==> config.mk <==
export PLATFORM = ihp-sg13g2
export DESIGN_NAME = fifo
export DESIGN_NICKNAME = d
export VERILOG_FILES = /design/src/rtl/fifo_pkg.sv /design/src/rtl/fifo_mem.sv /design/src/rtl/fifo.sv
export SDC_FILE = /design/constraint.sdc
export NUM_CORES = 1
export LEC_CHECK = 0
export BUFFER_PORTS_ARGS = -buffer_cell sg13g2_buf_2
export CAP_MARGIN = 20
export CORE_MARGIN = 20
export CORE_UTILIZATION = 46
export DETAILED_ROUTE_END_ITERATION = 6
export PLACE_DENSITY_LB_ADDON = 0.1
export SETUP_SLACK_MARGIN = 0.3
export SYNTH_ARGS = -nofsm -noshare
export SYNTH_HDL_FRONTEND = slang
export SYNTH_HIERARCHICAL = 1
export SYNTH_SLANG_ARGS = --single-unit
export TNS_END_PERCENT = 50
==> constraint.sdc <==
create_clock -name clk -period 2.5 [get_ports clk]
set_input_delay 0.25 -clock clk [delete_from_list [all_inputs] [get_ports clk]]
set_output_delay 0.25 -clock clk [all_outputs]
set_load 0.05 [all_outputs]
==> src/rtl/fifo_pkg.sv <==
// Shared constants and helpers for the synchronous FIFO.
package fifo_pkg;
  localparam int DEFAULT_WIDTH = 32;
  localparam int DEFAULT_DEPTH = 16;

  // Pointer width: address bits plus one wrap bit.
  function automatic int ptr_width(input int depth);
    return $clog2(depth) + 1;
  endfunction
endpackage

==> src/rtl/fifo_mem.sv <==
// Simple dual-port register array with a registered read port.
// Only the read register is reset; the storage contents are not.
module fifo_mem #(
  parameter int WIDTH  = 32,
  parameter int DEPTH  = 16,
  parameter int ADDR_W = $clog2(DEPTH)
) (
  input  logic              clk,
  input  logic              rst,
  input  logic              we,
  input  logic [ADDR_W-1:0] waddr,
  input  logic [WIDTH-1:0]  wdata,
  input  logic              re,
  input  logic [ADDR_W-1:0] raddr,
  output logic [WIDTH-1:0]  rdata
);
  logic [WIDTH-1:0] mem_q [DEPTH];
  logic [WIDTH-1:0] rdata_d, rdata_q;

  always_ff @(posedge clk) begin
    if (we) mem_q[waddr] <= wdata;
  end

  // rdata holds its value unless a read is accepted.
  always_comb begin
    rdata_d = rdata_q;
    if (re) rdata_d = mem_q[raddr];
  end

  always_ff @(posedge clk) begin
    if (rst) rdata_q <= '0;
    else     rdata_q <= rdata_d;
  end

  assign rdata = rdata_q;
endmodule

==> src/rtl/fifo.sv <==
// Synchronous single-clock FIFO with full/empty flags and registered read data.
// Define FIFO_ERR_FLAGS_EN to add sticky overflow/underflow outputs.
module fifo
  import fifo_pkg::*;
#(
  parameter int WIDTH = DEFAULT_WIDTH,
  parameter int DEPTH = DEFAULT_DEPTH
) (
  input  logic                        clk,
  input  logic                        rst,
  input  logic [WIDTH-1:0]            wdata,
  input  logic                        wr_en,
  output logic                        full_flag,
  output logic [WIDTH-1:0]            rdata,
  input  logic                        rd_en,
  output logic                        empty_flag,
  output logic [ptr_width(DEPTH)-1:0] count
`ifdef FIFO_ERR_FLAGS_EN
  ,
  output logic                        overflow,
  output logic                        underflow
`endif
);
  localparam int ADDR_W = $clog2(DEPTH);
  localparam int PW     = ptr_width(DEPTH);

  logic [PW-1:0] wptr_d, wptr_q, rptr_d, rptr_q, count_d, count_q;
  logic          wr_acc, rd_acc;

  // Wrap bit (MSB) distinguishes full from empty when the addresses match.
  assign empty_flag = (wptr_q == rptr_q);
  assign full_flag  = (wptr_q[ADDR_W-1:0] == rptr_q[ADDR_W-1:0]) &&
                      (wptr_q[ADDR_W] != rptr_q[ADDR_W]);

  always_comb begin
    wr_acc  = wr_en && !full_flag;
    rd_acc  = rd_en && !empty_flag;
    wptr_d  = wr_acc ? wptr_q + PW'(1) : wptr_q;
    rptr_d  = rd_acc ? rptr_q + PW'(1) : rptr_q;
    count_d = count_q + PW'(wr_acc) - PW'(rd_acc);
  end

  always_ff @(posedge clk) begin
    if (rst) begin
      wptr_q  <= '0;
      rptr_q  <= '0;
      count_q <= '0;
    end else begin
      wptr_q  <= wptr_d;
      rptr_q  <= rptr_d;
      count_q <= count_d;
    end
  end

  assign count = count_q;

  fifo_mem #(
    .WIDTH (WIDTH),
    .DEPTH (DEPTH),
    .ADDR_W(ADDR_W)
  ) u_mem (
    .clk  (clk),
    .rst  (rst),
    .we   (wr_acc),
    .waddr(wptr_q[ADDR_W-1:0]),
    .wdata(wdata),
    .re   (rd_acc),
    .raddr(rptr_q[ADDR_W-1:0]),
    .rdata(rdata)
  );

`ifdef FIFO_ERR_FLAGS_EN
  logic overflow_d, overflow_q, underflow_d, underflow_q;

  always_comb begin
    overflow_d  = overflow_q  || (wr_en && full_flag);
    underflow_d = underflow_q || (rd_en && empty_flag);
  end

  always_ff @(posedge clk) begin
    if (rst) begin
      overflow_q  <= 1'b0;
      underflow_q <= 1'b0;
    end else begin
      overflow_q  <= overflow_d;
      underflow_q <= underflow_d;
    end
  end

  assign overflow  = overflow_q;
  assign underflow = underflow_q;
`endif
endmodule

# == After elaboration in Yosys (flattened, before gate mapping) ==
# Memory sizes are Yosys's and may differ from the RTL's. A register that Yosys moved wholly into a read port is not among the register bits.
# Cells that the tools add are included.
# word_totals
register_bits,15
ram_bits,512
in_bits,36
out_inout_bits,39
wordCells,18
memories,1
# memory_table
memory,depth,word_bits,rd,rd_clocked_by_memory_dff,wr,line_no,text
u_mem.mem_q,16,32,1,1,1,fifo_mem.sv:17,logic [WIDTH-1:0] mem_q [DEPTH];
# op_classes
n_addsub,4
eq_ne,3
mux,2
n_reduce_logical,5
# op_table
operator,n
"5-bit by 1-bit adder with 5-bit output, second input constant",2
5-bit by 1-bit adder with 5-bit output,1
5-bit == test,1
5-bit by 1-bit subtractor with 5-bit output,1
4-bit == test,1
1-bit logical AND,3
1-bit logical NOT,2
1-bit 2-to-1 mux,2
1-bit inequality test,1

# == Longest topological paths before layout ==
# Gate-level depths: netlist (run 1).
# logic_depth
word_depth,6
ltp_mapped,9
mapped_depth_nobuf,7

# == Modules after synthesis ==
# The synthesis (run 1) kept the hierarchy.
# by_module_without_submodules
module,n_inst,cells_each,area_each_um2,seq_area_each_um2
fifo_mem,1,1969,48021.0,26649.9
fifo,1,125,1941.3,734.8

# == Worst setup path before layout (run 1) ==
# OpenSTA, ideal clock, no wires.
# synth_path
path_type,register to register
startpoint,register wptr_q[1]
endpoint,memory u_mem.mem_q[10][10]
setup_time_ns,0.123
t_arrival_ns,1.457
required_time_ns,2.377
slack_ns,0.919
stages_incl_launch_ff,10
n_path_buf,2
period_less_slack_ns,1.581
path_cell_list,dfrbpq_1 -> xor2_1 -> nor4_2 -> a21oi_1 -> nor2b_2 -> nand2_2 -> nor2_1 -> buf_8 -> buf_16 -> mux2_2
# synth_between
elab_chain_len,6
# synth_rtl
element,line_no,text
start: declaration,fifo.sv:27,"logic [PW-1:0] wptr_d, wptr_q, rptr_d, rptr_q, count_d, count_q;"
start signal: assignment,fifo.sv:49,wptr_q <= wptr_d;
4-bit == test,fifo.sv:32,assign full_flag = (wptr_q[ADDR_W-1:0] == rptr_q[ADDR_W-1:0]) &&
1-bit logical AND,fifo.sv:32,
1-bit logical NOT,fifo.sv:36,wr_acc = wr_en && !full_flag;
1-bit logical AND,fifo.sv:36,
named net wr_acc,fifo.sv:28,"logic wr_acc, rd_acc;"
1-bit 2-to-1 mux,fifo_mem.sv:21,if (we) mem_q[waddr] <= wdata;
1-bit 2-to-1 mux (not written as such),fifo_mem.sv:21,
end: declaration,fifo_mem.sv:17,
# The timed path passes the listed nets, and every way through them passes these cells.

# == Worst setup path in the final report (run 1) ==
# layout_path
startpoint,register rptr_q[0]
endpoint,"register u_mem.rdata_q[2], in the netlist u_mem/rdata[2] (read register of u_mem.mem_q)"
# layout_between
elab_chain_len,3
# layout_rtl
element,line_no,text
start: declaration,fifo.sv:27,
start signal: assignment,fifo.sv:50,rptr_q <= rptr_d;
5-bit == test,fifo.sv:31,assign empty_flag = (wptr_q == rptr_q);
1-bit logical NOT,fifo.sv:37,rd_acc = rd_en && !empty_flag;
1-bit logical AND,fifo.sv:37,
end: declaration,fifo_mem.sv:18,"logic [WIDTH-1:0] rdata_d, rdata_q;"
# Parallel ways exist; a longest one is shown, timed or not.
# A chain may end at the register's enable or synchronous reset.

==> results of run 1 <==
where the power goes:
| part | internal (mW) | total, mW | switching, mW |
|---|---|---|---|
| Combinational | 1.35 | 2.62 | 1.27 |
| Clock | 5.63 | 8.39 | 2.75 |
| Sequential | 13.5 | 13.9 | 0.386 |
worst paths after layout:
kind,from,endpoint,depth (start not counted)
hold / removal,wdata[11],u_mem/mem_q[7][11],2
hold reg to reg,u_mem/rdata[15],u_mem/rdata[15],2
setup reg to reg,rptr_q[0],u_mem/rdata[2],7
setup / recovery,rptr_q[0],u_mem/rdata[2],7
registers in the layout (all words and copies together), names as in the netlist:
register,cells
u_mem/mem_q,512
count,5
wptr_q,5
rptr_q,5
u_mem/rdata,32
metrics by stage:
stage               utilization  hold WS, ps  cells  setup slack (ps)
floorplan                     -        296.7   2651             919.4
global placement         0.4933        304.4   2779             386.7
detailed placement       0.4933        303.9   2779             316.2
CTS                      0.5345        50.82   2877             310.3
global route             0.5348        42.61   2879             218.6
finish                   0.5348        118.3   2879             404.1
cell families (layout without fill, tap and decap cells):
family / after synthesis / after routing / synth area share
compound gates: 232 / 232 / 0.04461
xor+xnor: 12 / 12 / 0.003486
buf+inv: 230 / 458 / 0.08429
flops: 559 / 559 / 0.5481
mux: 581 / 581 / 0.2332
other cells: 2 / 559 / 0.0002905
simple gates: 478 / 478 / 0.08603
per-layer routing:
layer | up-vias | GRT usage
Metal5 | - | 0
Metal4 | 2 | 0.0009537
Metal3 | 134 | 0.1543
Metal2 | 7739 | 0.2034
Metal1 | 8888 | -
cell type report:
cell class	instances	area share
Clock buffer	97	0.07686
Tie cell	559	0.07087
Sequential cell	559	0.4784
Multi-Input combinational cell	1303	0.3207
Timing Repair Buffer	355	0.05261
Clock inverter	1	0.00009508
Inverter	5	0.0004754
placed cells by master, fill, tap and decap left out, types with 3 or more instances in the layout:
master / instances
sg13g2_dfrbpq_1: 559
sg13g2_tiehi: 559
sg13g2_mux2_1: 370
sg13g2_buf_1: 224
sg13g2_nand2b_1: 179
sg13g2_mux2_2: 171
sg13g2_o21ai_1: 153
sg13g2_buf_2: 113
sg13g2_nand3_1: 104
sg13g2_buf_16: 97
sg13g2_nand2_1: 82
sg13g2_a22oi_1: 70
sg13g2_mux4_1: 40
sg13g2_nor2_1: 33
sg13g2_nand4_1: 24
sg13g2_buf_8: 11
sg13g2_and2_1: 10
sg13g2_nor2b_1: 10
sg13g2_a21oi_1: 9
sg13g2_xnor2_1: 7
sg13g2_buf_4: 7
sg13g2_inv_1: 6
sg13g2_nor3_2: 6
sg13g2_xor2_1: 5
sg13g2_nor4_1: 4
sg13g2_nor3_1: 4
sg13g2_or2_1: 3
sg13g2_nor2b_2: 3
sg13g2_nand2b_2: 3
worst max-delay path, stage by stage (launching register included):
cell	delay (ps)
sg13g2_dfrbpq_1	220
sg13g2_buf_1	330
sg13g2_buf_1	410
sg13g2_buf_1	420
sg13g2_mux4_1	320
sg13g2_mux2_1	140
sg13g2_nand2_1	50
sg13g2_nand3_1	70
timing repair:
item / CTS / global route
setup buffers: 0 / 2
setup endpoints to repair: 0 / 116
gates resized for setup: 0 / 2
==> metrics.md, run 1 <==
| Metric | Value |
|---|---|
| First-pass GRT wire length | 139,200 um |
| Register bit total from synthesis | 559 |
| Final setup skew | between 10 and 15 ps |
| Final weighted congestion in routability-driven placement | 0.4880 |
| Setup total negative slack | 0 ps |
| Synth Area per Inst | ~24 um2 |
| Routed wl Metal4 | roughly 1400 um |
| Floorplan core area | 107,000 um2 |
| Insertion delay to the later sink of the worst-skew pair | 340 ps |
| Count of pins over their slew limit | 0 |
| Dominant cells by area after synthesis | sg13g2_dfrbpq_1 55%, sg13g2_mux2_1 13%, sg13g2_mux2_2 6.8% |
| Port Buffer Count | 74 |
| Nature of the critical path endpoint | flop |
| Die ar. | 136,600 um2 |
| Floorplan die width | approximately 370 um |
| Number of design rule violations left after detail routing | 0 |
| Type of the setup path with the least slack | reg -> reg |
| Critical path data required time | roughly 2700 ps |
| Sequential cell area fraction in the yosys report | 0.5481 |
| Routed Metal3 length | about 44,000 um |
| Max Clk Rate | approximately 0.48 GHz |
| Count of nets left with antenna violations after detail routing | 0 |
| Signal arrival time at the worst endpoint | 2300 ps |
| Final-report hold violation count | 0 |
| Clock tree sinks | 559 |
| Max layer used | Metal5 |
| DRC marker count from the first detailed-route iteration | ~650 |
| Worst relative slew slack | 0.7813 |
| Initial antenna violation count | 0 |
| Routed wire per std cell | roughly 32 um |
| Filler cell count | 5,657 |
| Cell area after technology mapping | 49,960 um2 |
| Pin count of the biggest net entering global routing | 17 |
| Clock Tree Root | sg13g2_buf_16 |
| Effective utilization at floorplan | 0.4668 |
| Nature of the critical path startpoint | flop |
| Ratio of final minimum period to clock period | 0.8384 |
| Global router's overall resource usage | 0.08856 |
| Total Wirelength | ~93,000 um |
| Vias | roughly 17,000 |
| Diodes inserted | 0 |
| Final instance area | approximately 57,000 um2 |
| First-pass iteration count of the detailed router | 4 |
| Fraction of synthesized cell area taken by the top area cell type | 0.5481 |
| Multi-input combinational cell area | ~18,000 um2 |
| Minimum clock period after layout | about 2100 ps |
| Layout net count | just under 3,000 |
| Row count | 86 |
| Ratio of cells with drive above 1 in the final layout | 0.1452 |
| Post-synth top flop | sg13g2_dfrbpq_1 |
| Most instantiated library cell after synthesis | sg13g2_dfrbpq_1 |
| Result of the run | finished, violations left |
| CTS tree | built |
| Count of inserted tapcells | 0 |
| Vias in the first global route | roughly 19,000 |
| Actual slew at the worst max-slew pin | between 500 and 600 ps |
| Worst ir drop on vdd | ~7500 uV |
| Per-cell via count in the routed design | roughly 5.8 |
| Final Setup Violations | 0 |
| Reg area | 27,380 um2 |
| Number of standard cells after synthesis | about 2,100 |
| Power density over the cells | between 400 and 500 nW/um2 |
| Detailed placer's ending HPWL | between 60,000 and 70,000 um |
| Area grow syn2layout | 14.58% |
| Setup repair after global routing missed its margin | yes |
| Placed instance area | 52,800 um2 |
| Count of boundary I/O pins | 75 |
| Total gr overflow | 0 |
| Maximum root-to-sink buffer count | 3 |
| Standby leakage power | between 3000 and 4000 nW |
| Clock-pin slew of the registers on the worst-case setup and hold paths | roughly 20 ps |
| List of most frequent post-synthesis cells | 559 x sg13g2_dfrbpq_1, 370 x sg13g2_mux2_1, 179 x sg13g2_nand2b_1 |
| Inserted Clock Buffers | a little under 90 |
| Length of routed wiring on Metal2 | between 40,000 and 50,000 um |
| Count of cell types in the netlist | 36 |
| Count of warnings emitted by yosys | 4 |
| H-tree levels | 4 |
| Largest area contributor in the netlist | sg13g2_dfrbpq_1 |
| HP Class | in -> reg |
| Height of the die | between 300 and 400 um |
| Max-cap violation count | 0 |
| Largest fanout on the critical path | 8 |
| Violations in the final reports | max-fanout violations |
| Final Power | ~25 mW |
| Internal reg-to-reg setup slack | slightly above 400 ps |
| Count of hold-fix buffers inserted at cts | 0 |
| Max-fanout violation count | 1 |
No activity file was read; power rests on OpenSTA's default activity.
==> run 2, diff against run 1 <==
--- a/config.mk
+++ b/config.mk
@@ -5,6 +5,7 @@
 export SDC_FILE = /design/constraint.sdc
 export NUM_CORES = 1
 export LEC_CHECK = 0
+export ABC_AREA = 1
 export BUFFER_PORTS_ARGS = -buffer_cell sg13g2_buf_2
 export CAP_MARGIN = 20
 export CORE_MARGIN = 20
==> constraint.sdc (replaced) <==
create_clock -name clk -period 2.17 [get_ports clk]
set_input_delay 0.217 -clock clk [delete_from_list [all_inputs] [get_ports clk]]
set_output_delay 0.217 -clock clk [all_outputs]
set_load 0.05 [all_outputs]
==> run 2 against run 1 <==
Compared with the run above:
- the run still ends with max-fanout violations unresolved
- maximum frequency grew 22%
- final cell count up 44%
- final area up 4.6%
- die area up 3.5%
- routed wire length increased by 21%
- sequential cell count did not move
- largest cell class unchanged
==> metrics.md, run 2 <==
| Metric | Value |
|---|---|
| Result of the run | finished, violations left (unchanged) |
| Violations in the final reports | max-fanout violations (unchanged) |
| Most flops, register | u_mem/mem_q (unchanged) |
| Maximum root-to-sink buffer count | 3 (unchanged) |
| Leading cell type in the layout, fill and taps excluded | sg13g2_nand2_1 |
| Most used cell along the critical path | sg13g2_nand2_1 (was sg13g2_buf_1) |
| Largest area contributor in the netlist | sg13g2_dfrbpq_1 (unchanged) |
| Setup repair after global routing missed its margin | yes (unchanged) |
| Pin count of the biggest net entering global routing | 17 (unchanged) |
| Count of pins over their slew limit | 0 (unchanged) |
| Compound-cell area share of the yosys netlist | 0.1072 (was 0.04461) |
| Instance count after placement with tap cells included | 4,036 (was 2,779) |
| Count of boundary I/O pins | 75 (unchanged) |
| Post-synth top flop | sg13g2_dfrbpq_1 (unchanged) |
| Standby leakage power | 3525 nW (was 3477 nW) |
| Diodes inserted | 0 (unchanged) |
| First-pass GRT wire length | 170,600 um (was 139,200 um) |
| Clock tree sinks | 559 (unchanged) |
| Count of warnings emitted by yosys | 4 (unchanged) |
| Top library cells by usage in the layout, fill and taps aside | 975 x sg13g2_nand2_1, 559 x sg13g2_dfrbpq_1, 559 x sg13g2_tiehi, 506 x sg13g2_o21ai_1, 325 x sg13g2_buf_1 (was 559 x sg13g2_dfrbpq_1, 559 x sg13g2_tiehi, 370 x sg13g2_mux2_1, 224 x sg13g2_buf_1, 179 x sg13g2_nand2b_1) |
| Most instantiated library cell after synthesis | sg13g2_nand2_1 (was sg13g2_dfrbpq_1) |
| Crit-path max cell delay | 250 ps (was 420 ps) |
| Nature of the critical path startpoint | flop (unchanged) |
| Number of standard cells after synthesis | 3,270 (was 2,094) |
| Routed wire per std cell | 27.06 um (was 32.24 um) |
| Cell area after technology mapping | 51,940 um2 (was 49,960 um2) |
| Largest fanout on the critical path | 8 (unchanged) |
| DRC marker count from the first detailed-route iteration | 1,103 (was 654) |
| Sequential cell area fraction in the yosys report | 0.5272 (was 0.5481) |
| Actual slew at the worst max-slew pin | 378.1 ps (was 548.4 ps) |
| Count of inserted tapcells | 0 (unchanged) |
| Number of design rule violations left after detail routing | 0 (unchanged) |
| H-tree levels | 4 (unchanged) |
| Total gr overflow | 0 (unchanged) |
| Register bit total from synthesis | 559 (unchanged) |
| CTS tree | built (unchanged) |
| Count of nets left with antenna violations after detail routing | 0 (unchanged) |
| Floorplan die width | 376.0 um (was 369.6 um) |
| Max FFs per register | 512 (unchanged) |
| Vias in the first global route | 23,660 (was 18,590) |
| Worst relative slew slack | 0.8492 (was 0.7813) |
| Final-report hold violation count | 0 (unchanged) |
| Count of cell types in the netlist | 27 (was 36) |
| Height of the die | 376.0 um (was 369.6 um) |
| Per-cell via count in the routed design | 5.622 (was 5.823) |
| Final weighted congestion in routability-driven placement | 0.5222 (was 0.4880) |
| Initial antenna violation count | 0 (unchanged) |
| Share of synthesized area spent on multiplexers | 0 (was 0.2332) |
| Number of standard cells in the layout, taps in and fillers out | 4,153 (was 2,879) |
| Layout net count | 4,180 (was 2,906) |
| Die ar. | 141,400 um2 (was 136,600 um2) |
| Max-fanout violation count | 1 (unchanged) |
| Max Clk Rate | 0.5809 GHz (was 0.4771 GHz) |
| Insertion delay to the later sink of the worst-skew pair | 340 ps (about the same) |
| Type of the setup path with the least slack | reg -> reg (unchanged) |
| Internal reg-to-reg setup slack | 450 ps (was 400 ps) |
| Slowest-stage cell, CP | sg13g2_dfrbpq_1 (was sg13g2_buf_1) |
| Final Setup Violations | 0 (unchanged) |
| Chain of cells forming the critical path | xnor2_1 -> nand2_1 -> nor2_2 -> a21oi_2 -> and3_1 -> nand2_1 -> buf_2 -> buf_1 -> nand2_1 -> o21ai_1 (was buf_1 -> buf_1 -> buf_1 -> mux4_1 -> mux2_1 -> nand2_1 -> nand3_1) |
| List of most frequent post-synthesis cells | 977 x sg13g2_nand2_1, 559 x sg13g2_dfrbpq_1, 506 x sg13g2_o21ai_1 (was 559 x sg13g2_dfrbpq_1, 370 x sg13g2_mux2_1, 179 x sg13g2_nand2b_1) |
| Area grow syn2layout | 15.33% (was 14.58%) |
| Clock-pin slew of the registers on the worst-case setup and hold paths | 30 ps (was 20 ps) |
| Synth Area per Inst | 15.88 um2 (was 23.86 um2) |
| Dominant cells by area after synthesis | sg13g2_dfrbpq_1 53%, sg13g2_nand2_1 14%, sg13g2_o21ai_1 8.8% (was sg13g2_dfrbpq_1 55%, sg13g2_mux2_1 13%, sg13g2_mux2_2 6.8%) |
| Ratio of final minimum period to clock period | 0.7933 (was 0.8384) |
| Worst ir drop on vdd | 12,980 uV (was 7457 uV) |
| Signal arrival time at the worst endpoint | 1920 ps (was 2300 ps) |
| Setup total negative slack | 0 ps (unchanged) |
| Effective utilization at floorplan | 0.4654 (was 0.4668) |
| Area share of xor/xnor cells in the synthesized design | 0.002236 (was 0.003486) |
| HP Class | in -> reg (unchanged) |
| Nature of the critical path endpoint | flop (unchanged) |
| Ratio of cells with drive above 1 in the final layout | 0.07753 (was 0.1452) |
| Vias | 23,350 (was 16,760) |
| Critical path data required time | 2370 ps (was 2700 ps) |
| Max-cap violation count | 0 (unchanged) |
| Final setup skew | 11.37 ps (was 10.76 ps) |
| Minimum clock period after layout | 1721 ps (was 2096 ps) |
| Detailed placer's ending HPWL | 84,920 um (was 67,470 um) |
| Basic-gate share of the synthesized area counting and, or, nand and nor cells | 0.2558 (was 0.08603) |
| Row count | 88 (was 86) |
| Global router's overall resource usage | 0.1028 (was 0.08856) |
| Floorplan core area | 111,600 um2 (was 107,000 um2) |
| First-pass iteration count of the detailed router | 5 (was 4) |
| Clock Tree Root | sg13g2_buf_16 (unchanged) |
| Util after Layout | 0.5367 (was 0.5348) |
| Power density over the cells | 462.1 nW/um2 (was 434.7 nW/um2) |
| Port Buffer Count | 74 (unchanged) |
| Main combinational cell family by area after synthesis | simple AND/OR/NAND/NOR gates (was multiplexers) |
| Hold WS | 55.92 ps (was 118.3 ps) |
| Fraction of synthesized cell area taken by the top area cell type | 0.5272 (was 0.5481) |
| Total Wirelength | 112,400 um (was 92,810 um) |
| Inserted Clock Buffers | 87 (unchanged) |
## run 2: cell types whose count changed in the layout (fill, tap and decap cells not counted), moves of 145 or more
cell	previous run	this run
sg13g2_nand2_1	82	975
sg13g2_mux2_1	370	0
sg13g2_o21ai_1	153	506
sg13g2_nand3_1	104	310
sg13g2_mux2_2	171	0
sg13g2_inv_1	6	151
## run 2: routing by layer
| metal | GRT usage | wire (um) |
|---|---|---|
| Metal2 | 0.2428 | 57420 |
| Metal3 | 0.1743 | 52370 |
| Metal4 | 0.0002366 | 2578 |
| Metal5 | 0 | 17 |
## run 2: what timing repair did
action	4_1_cts	5_1_grt
hold buffers	12	0
endpoints found under the hold margin	12	0
endpoints found under the setup margin	51	354
resized for setup	2	25
pin swaps	0	3
setup buffers	0	7
## run 2: worst paths after layout
kind,from,endpoint,cells after the start
worst max register to register,wptr_q[1],u_mem/mem_q[7][29],10
worst max-delay path,wptr_q[1],u_mem/mem_q[7][29],10
worst min register to register,u_mem/mem_q[8][6],u_mem/mem_q[8][6],2
worst min-delay path,wdata[30],u_mem/mem_q[5][30],3
## run 2: cells by family (layout without fill, tap and decap cells)
kind of cell | after synthesis | in the layout
flip-flops | 559 | 559
other | 2 | 559
AO/OA/AOI/OAI | 608 | 608
buffers and inverters | 423 | 749
XOR/XNOR | 8 | 8
AND/OR/NAND/NOR | 1670 | 1670
## run 2: through the flow
stage          instance area [um2]  worst slack (ps)  power, mW
2_1_floorplan                55980             843.8      17.36
3_3_place_gp                 55170             288.5      17.97
3_5_place_dp                 55170             216.8      18.03
4_1_cts                      59780             270.1      27.75
5_1_grt                      59900             280.4      28.51
6_report                     59900             448.6      27.68
## run 2: area by class of cell
cell class,count,area (um2)
inverter,152,852.8
multi-input combinational,2286,18990
fill,6345,51700
sequential,559,27380
timing repair buffer,499,4213
tie,559,4057
clock buffer,97,4400
clock inverter,1,5.443
## run 2: power by group
group          internal (mW)  total, mW  switching, mW
Combinational           1.01       2.61           1.60
Sequential              15.0       15.3          0.318
Clock                   6.49       9.73           3.24
Total                   22.5       27.7           5.16
## run 2: critical path, delay by kind of cell (launching register included)
family          cells  cell delay [ps]
simple gates        5              560
flops               1              250
compound gates      2              200
buf+inv             2              440
xor+xnor            1              130
==> run 3, diff against run 2 <==
==> constraint.sdc (replaced) <==
create_clock -name clk -period 1.65 [get_ports clk]
set_input_delay 0.165 -clock clk [delete_from_list [all_inputs] [get_ports clk]]
set_output_delay 0.165 -clock clk [all_outputs]
set_load 0.05 [all_outputs]
==> run 3 against run 2 <==
Compared with the run above:
- the run still ends with max-fanout violations unresolved
- global-route usage barely moved
- routed wire length increased by 1.2%
- final cell count increased by 2.4%
- critical path type unchanged
- largest power group unchanged
==> metrics.md, run 3 (synthesis gave the netlist of run 2 again) <==
| Metric | Value |
|---|---|
| Result of the run | finished, violations left (unchanged) |
| Violations in the final reports | max-fanout violations (unchanged) |
| Most used cell along the critical path | sg13g2_buf_8 (was sg13g2_nand2_1) |
| Inserted Clock Buffers | 87 (unchanged) |
| Ratio of cells with drive above 1 in the final layout | 0.1624 (was 0.07753) |
| Minimum clock period after layout | 1448 ps (was 1721 ps) |
| First element of the critical path | rptr_q[0] (was wptr_q[1]) |
| Most flops, register | u_mem/mem_q (unchanged) |
| Crit-path max cell delay | 190 ps (was 250 ps) |
| Clock tree sinks | 559 (unchanged) |
| Routed wire per std cell | 26.72 um (was 27.06 um) |
| Final weighted congestion in routability-driven placement | 0.5207 (was 0.5222) |
| Leading cell type in the layout, fill and taps excluded | sg13g2_nand2_1 (unchanged) |
| Actual slew at the worst max-slew pin | 288.3 ps (was 378.1 ps) |
| Internal reg-to-reg setup slack | 200 ps (was 450 ps) |
| Power share of the clock group | 0.347 (was 0.351) |
| Net Switching | 6.868 mW (was 5.158 mW) |
| Effective utilization at floorplan | 0.4654 (unchanged) |
| Final setup skew | 6.453 ps (was 11.37 ps) |
| Crit Reg-Reg Endpoint | u_mem/mem_q[0][2] (was u_mem/mem_q[7][29]) |
| First-pass iteration count of the detailed router | 5 (unchanged) |
| Top library cells by usage in the layout, fill and taps aside | 889 x sg13g2_nand2_1, 559 x sg13g2_tiehi, 552 x sg13g2_dfrbpq_1, 506 x sg13g2_o21ai_1, 310 x sg13g2_nand3_1 (was 975 x sg13g2_nand2_1, 559 x sg13g2_dfrbpq_1, 559 x sg13g2_tiehi, 506 x sg13g2_o21ai_1, 325 x sg13g2_buf_1) |
| Area grow syn2layout | 27.26% (was 15.33%) |
| Part of the total power dissipated in combinational logic | 0.105 (was 0.094) |
| Row count | 88 (unchanged) |
| Signal arrival time at the worst endpoint | 1650 ps (was 1920 ps) |
| Count of boundary I/O pins | 75 (unchanged) |
| Ratio of final minimum period to clock period | 0.8777 (was 0.7933) |
| Count of pins over their slew limit | 0 (unchanged) |
| Net switching fraction of the power | 0.1864 (was 0.1863) |
| Die ar. | 141,400 um2 (unchanged) |
| First-pass GRT wire length | 171,300 um (was 170,600 um) |
| Critical path endpoint | u_mem/mem_q[0][2] (was u_mem/mem_q[7][29]) |
| Routed wl Metal4 | 3079 um (was 2578 um) |
| Number of cells on the worst hold path | 3 (unchanged) |
| Vias in the first global route | 24,130 (was 23,660) |
| Nature of the critical path startpoint | flop (unchanged) |
| Startpoint of the worst register-to-register path | rptr_q[0] (was wptr_q[1]) |
| Length of routed wiring on Metal2 | 58,320 um (was 57,420 um) |
| Largest fanout on the critical path | 4 (was 8) |
| Nature of the critical path endpoint | flop (unchanged) |
| Count of inserted tapcells | 0 (unchanged) |
| Max-cap violation count | 0 (unchanged) |
| Worst relative slew slack | 0.8850 (was 0.8492) |
| Clock-pin slew of the registers on the worst-case setup and hold paths | 20 ps (was 30 ps) |
| Floorplan core area | 111,600 um2 (unchanged) |
| Critical path data required time | 1850 ps (was 2370 ps) |
| Detailed placer's ending HPWL | 84,500 um (was 84,920 um) |
| HP Class | in -> reg (unchanged) |
| Per-cell via count in the routed design | 5.576 (was 5.622) |
| Vias | 23,720 (was 23,350) |
| Number of design rule violations left after detail routing | 0 (unchanged) |
| Total gr overflow | 0 (unchanged) |
| Final-report hold violation count | 0 (unchanged) |
| CTS tree | built (unchanged) |
| Diodes inserted | 0 (unchanged) |
| Floorplan die width | 376.0 um (unchanged) |
| Height of the die | 376.0 um (unchanged) |
| Chain of cells forming the critical path | xnor2_1 -> nand2_1 -> nor2_2 -> a21oi_2 -> inv_2 -> nor3_2 -> buf_1 -> nand2_2 -> buf_8 -> buf_8 -> buf_8 -> buf_8 -> o21ai_1 (was xnor2_1 -> nand2_1 -> nor2_2 -> a21oi_2 -> and3_1 -> nand2_1 -> buf_2 -> buf_1 -> nand2_1 -> o21ai_1) |
| Slowest-stage cell, CP | sg13g2_dfrbpq_2 (was sg13g2_dfrbpq_1) |
| Max FFs per register | 512 (unchanged) |
| Util after Layout | 0.5922 (was 0.5367) |
| Setup repair after global routing missed its margin | yes (unchanged) |
| Pin count of the biggest net entering global routing | 17 (unchanged) |
| Clock Tree Root | sg13g2_buf_16 (unchanged) |
| Type of the setup path with the least slack | reg -> reg (unchanged) |
| Worst ir drop on vdd | 15,810 uV (was 12,980 uV) |
| Layout net count | 4,281 (was 4,180) |
| Insertion delay to the later sink of the worst-skew pair | 340 ps (about the same) |
| Register-to-Register Path Depth | 13 (was 10) |
| Max Clk Rate | 0.6905 GHz (was 0.5809 GHz) |
| Global router's overall resource usage | 0.1025 (was 0.1028) |
| Count of nets left with antenna violations after detail routing | 0 (unchanged) |
| Power density over the cells | 557.4 nW/um2 (was 462.1 nW/um2) |
| Share of total power in sequential cells | 0.548 (was 0.554) |
| Standby leakage power | 3322 nW (was 3525 nW) |
| Final Setup Violations | 0 (unchanged) |
| Max layer used | Metal5 (unchanged) |
| Total Wirelength | 113,700 um (was 112,400 um) |
| H-tree levels | 4 (unchanged) |
| Port Buffer Count | 74 (unchanged) |
| Maximum root-to-sink buffer count | 3 (unchanged) |
| Max-fanout violation count | 1 (unchanged) |
| Cell internal pwr | 29.97 mW (was 22.52 mW) |
| Routed Metal3 length | 52,240 um (was 52,370 um) |
| Initial antenna violation count | 0 (unchanged) |
| Hold WS | 36.11 ps (was 55.92 ps) |
| DRC marker count from the first detailed-route iteration | 1,074 (was 1,103) |
-- run 3: layout make-up --
cell class                      count  area, um2
Fill cell                        5847      45510
Clock inverter                      1      5.443
Timing Repair Buffer              600       9901
Multi-Input combinational cell   2286      19480
Sequential cell                   559      27400
Tie cell                          559       4057
Inverter                          152      858.2
Clock buffer                       97       4400
-- run 3: worst min path at each step --
stage                        from            endpoint  slack (ps)
2_1_floorplan            wdata[0]   u_mem/mem_q[5][0]         260
3_3_place_gp   u_mem/mem_q[7][19]  u_mem/mem_q[7][19]         270
3_5_place_dp    u_mem/mem_q[3][8]   u_mem/mem_q[3][8]         280
4_1_cts                 wdata[19]  u_mem/mem_q[5][19]         0.5
5_1_grt                 wdata[16]  u_mem/mem_q[5][16]           6
6_report                wdata[19]  u_mem/mem_q[5][19]          40
-- run 3: power groups by stage --
stage                     registers [mW]  clock network (mW)  logic (mW)
after floorplan                     20.4                   0        2.43
after global placement              20.3                   0        3.41
after detailed placement            20.3                   0        3.47
after CTS                           20.2                12.9        3.66
after global routing                20.3                13.4        4.27
final                               20.2                12.8        3.86
-- run 3: layer usage --
layer	track usage	vias to the layer above
Metal5	0	-
Metal1	-	12420
Metal2	0.2419	10810
Metal4	0.001538	6
Metal3	0.1729	480
-- run 3: critical path, delay by kind of cell (launching register included) --
family	cells	cell delay (ps)
AOI/OAI and AO/OA	2	230
DFF	1	190
xor gates and xnor gates	1	100
buffers and inverters	6	510
and+or+nand+nor	4	290
-- run 3: what timing repair did --
item,in CTS,in global routing
resized for setup,257,333
hold endpoints to repair,41,0
setup buffers,31,31
setup endpoints to repair,546,538
hold buffers,26,0
pin swaps,14,16
-- run 3: stage by stage --
stage / instance area, um2 / setup TNS [ps] / cells / setup slack [ps] / total power, mW
6_report: 66100 / 0 / 4254 / 201.7 / 36.84
5_1_grt: 66100 / 0 / 4254 / 83.92 / 37.93
4_1_cts: 63000 / 0 / 4223 / 221.3 / 36.74
3_5_place_dp: 56150 / -166.3 / 4068 / -35.30 / 23.78
3_3_place_gp: 56150 / -460.8 / 4068 / -52.80 / 23.70
2_1_floorplan: 55980 / 0 / 3827 / 323.8 / 22.83
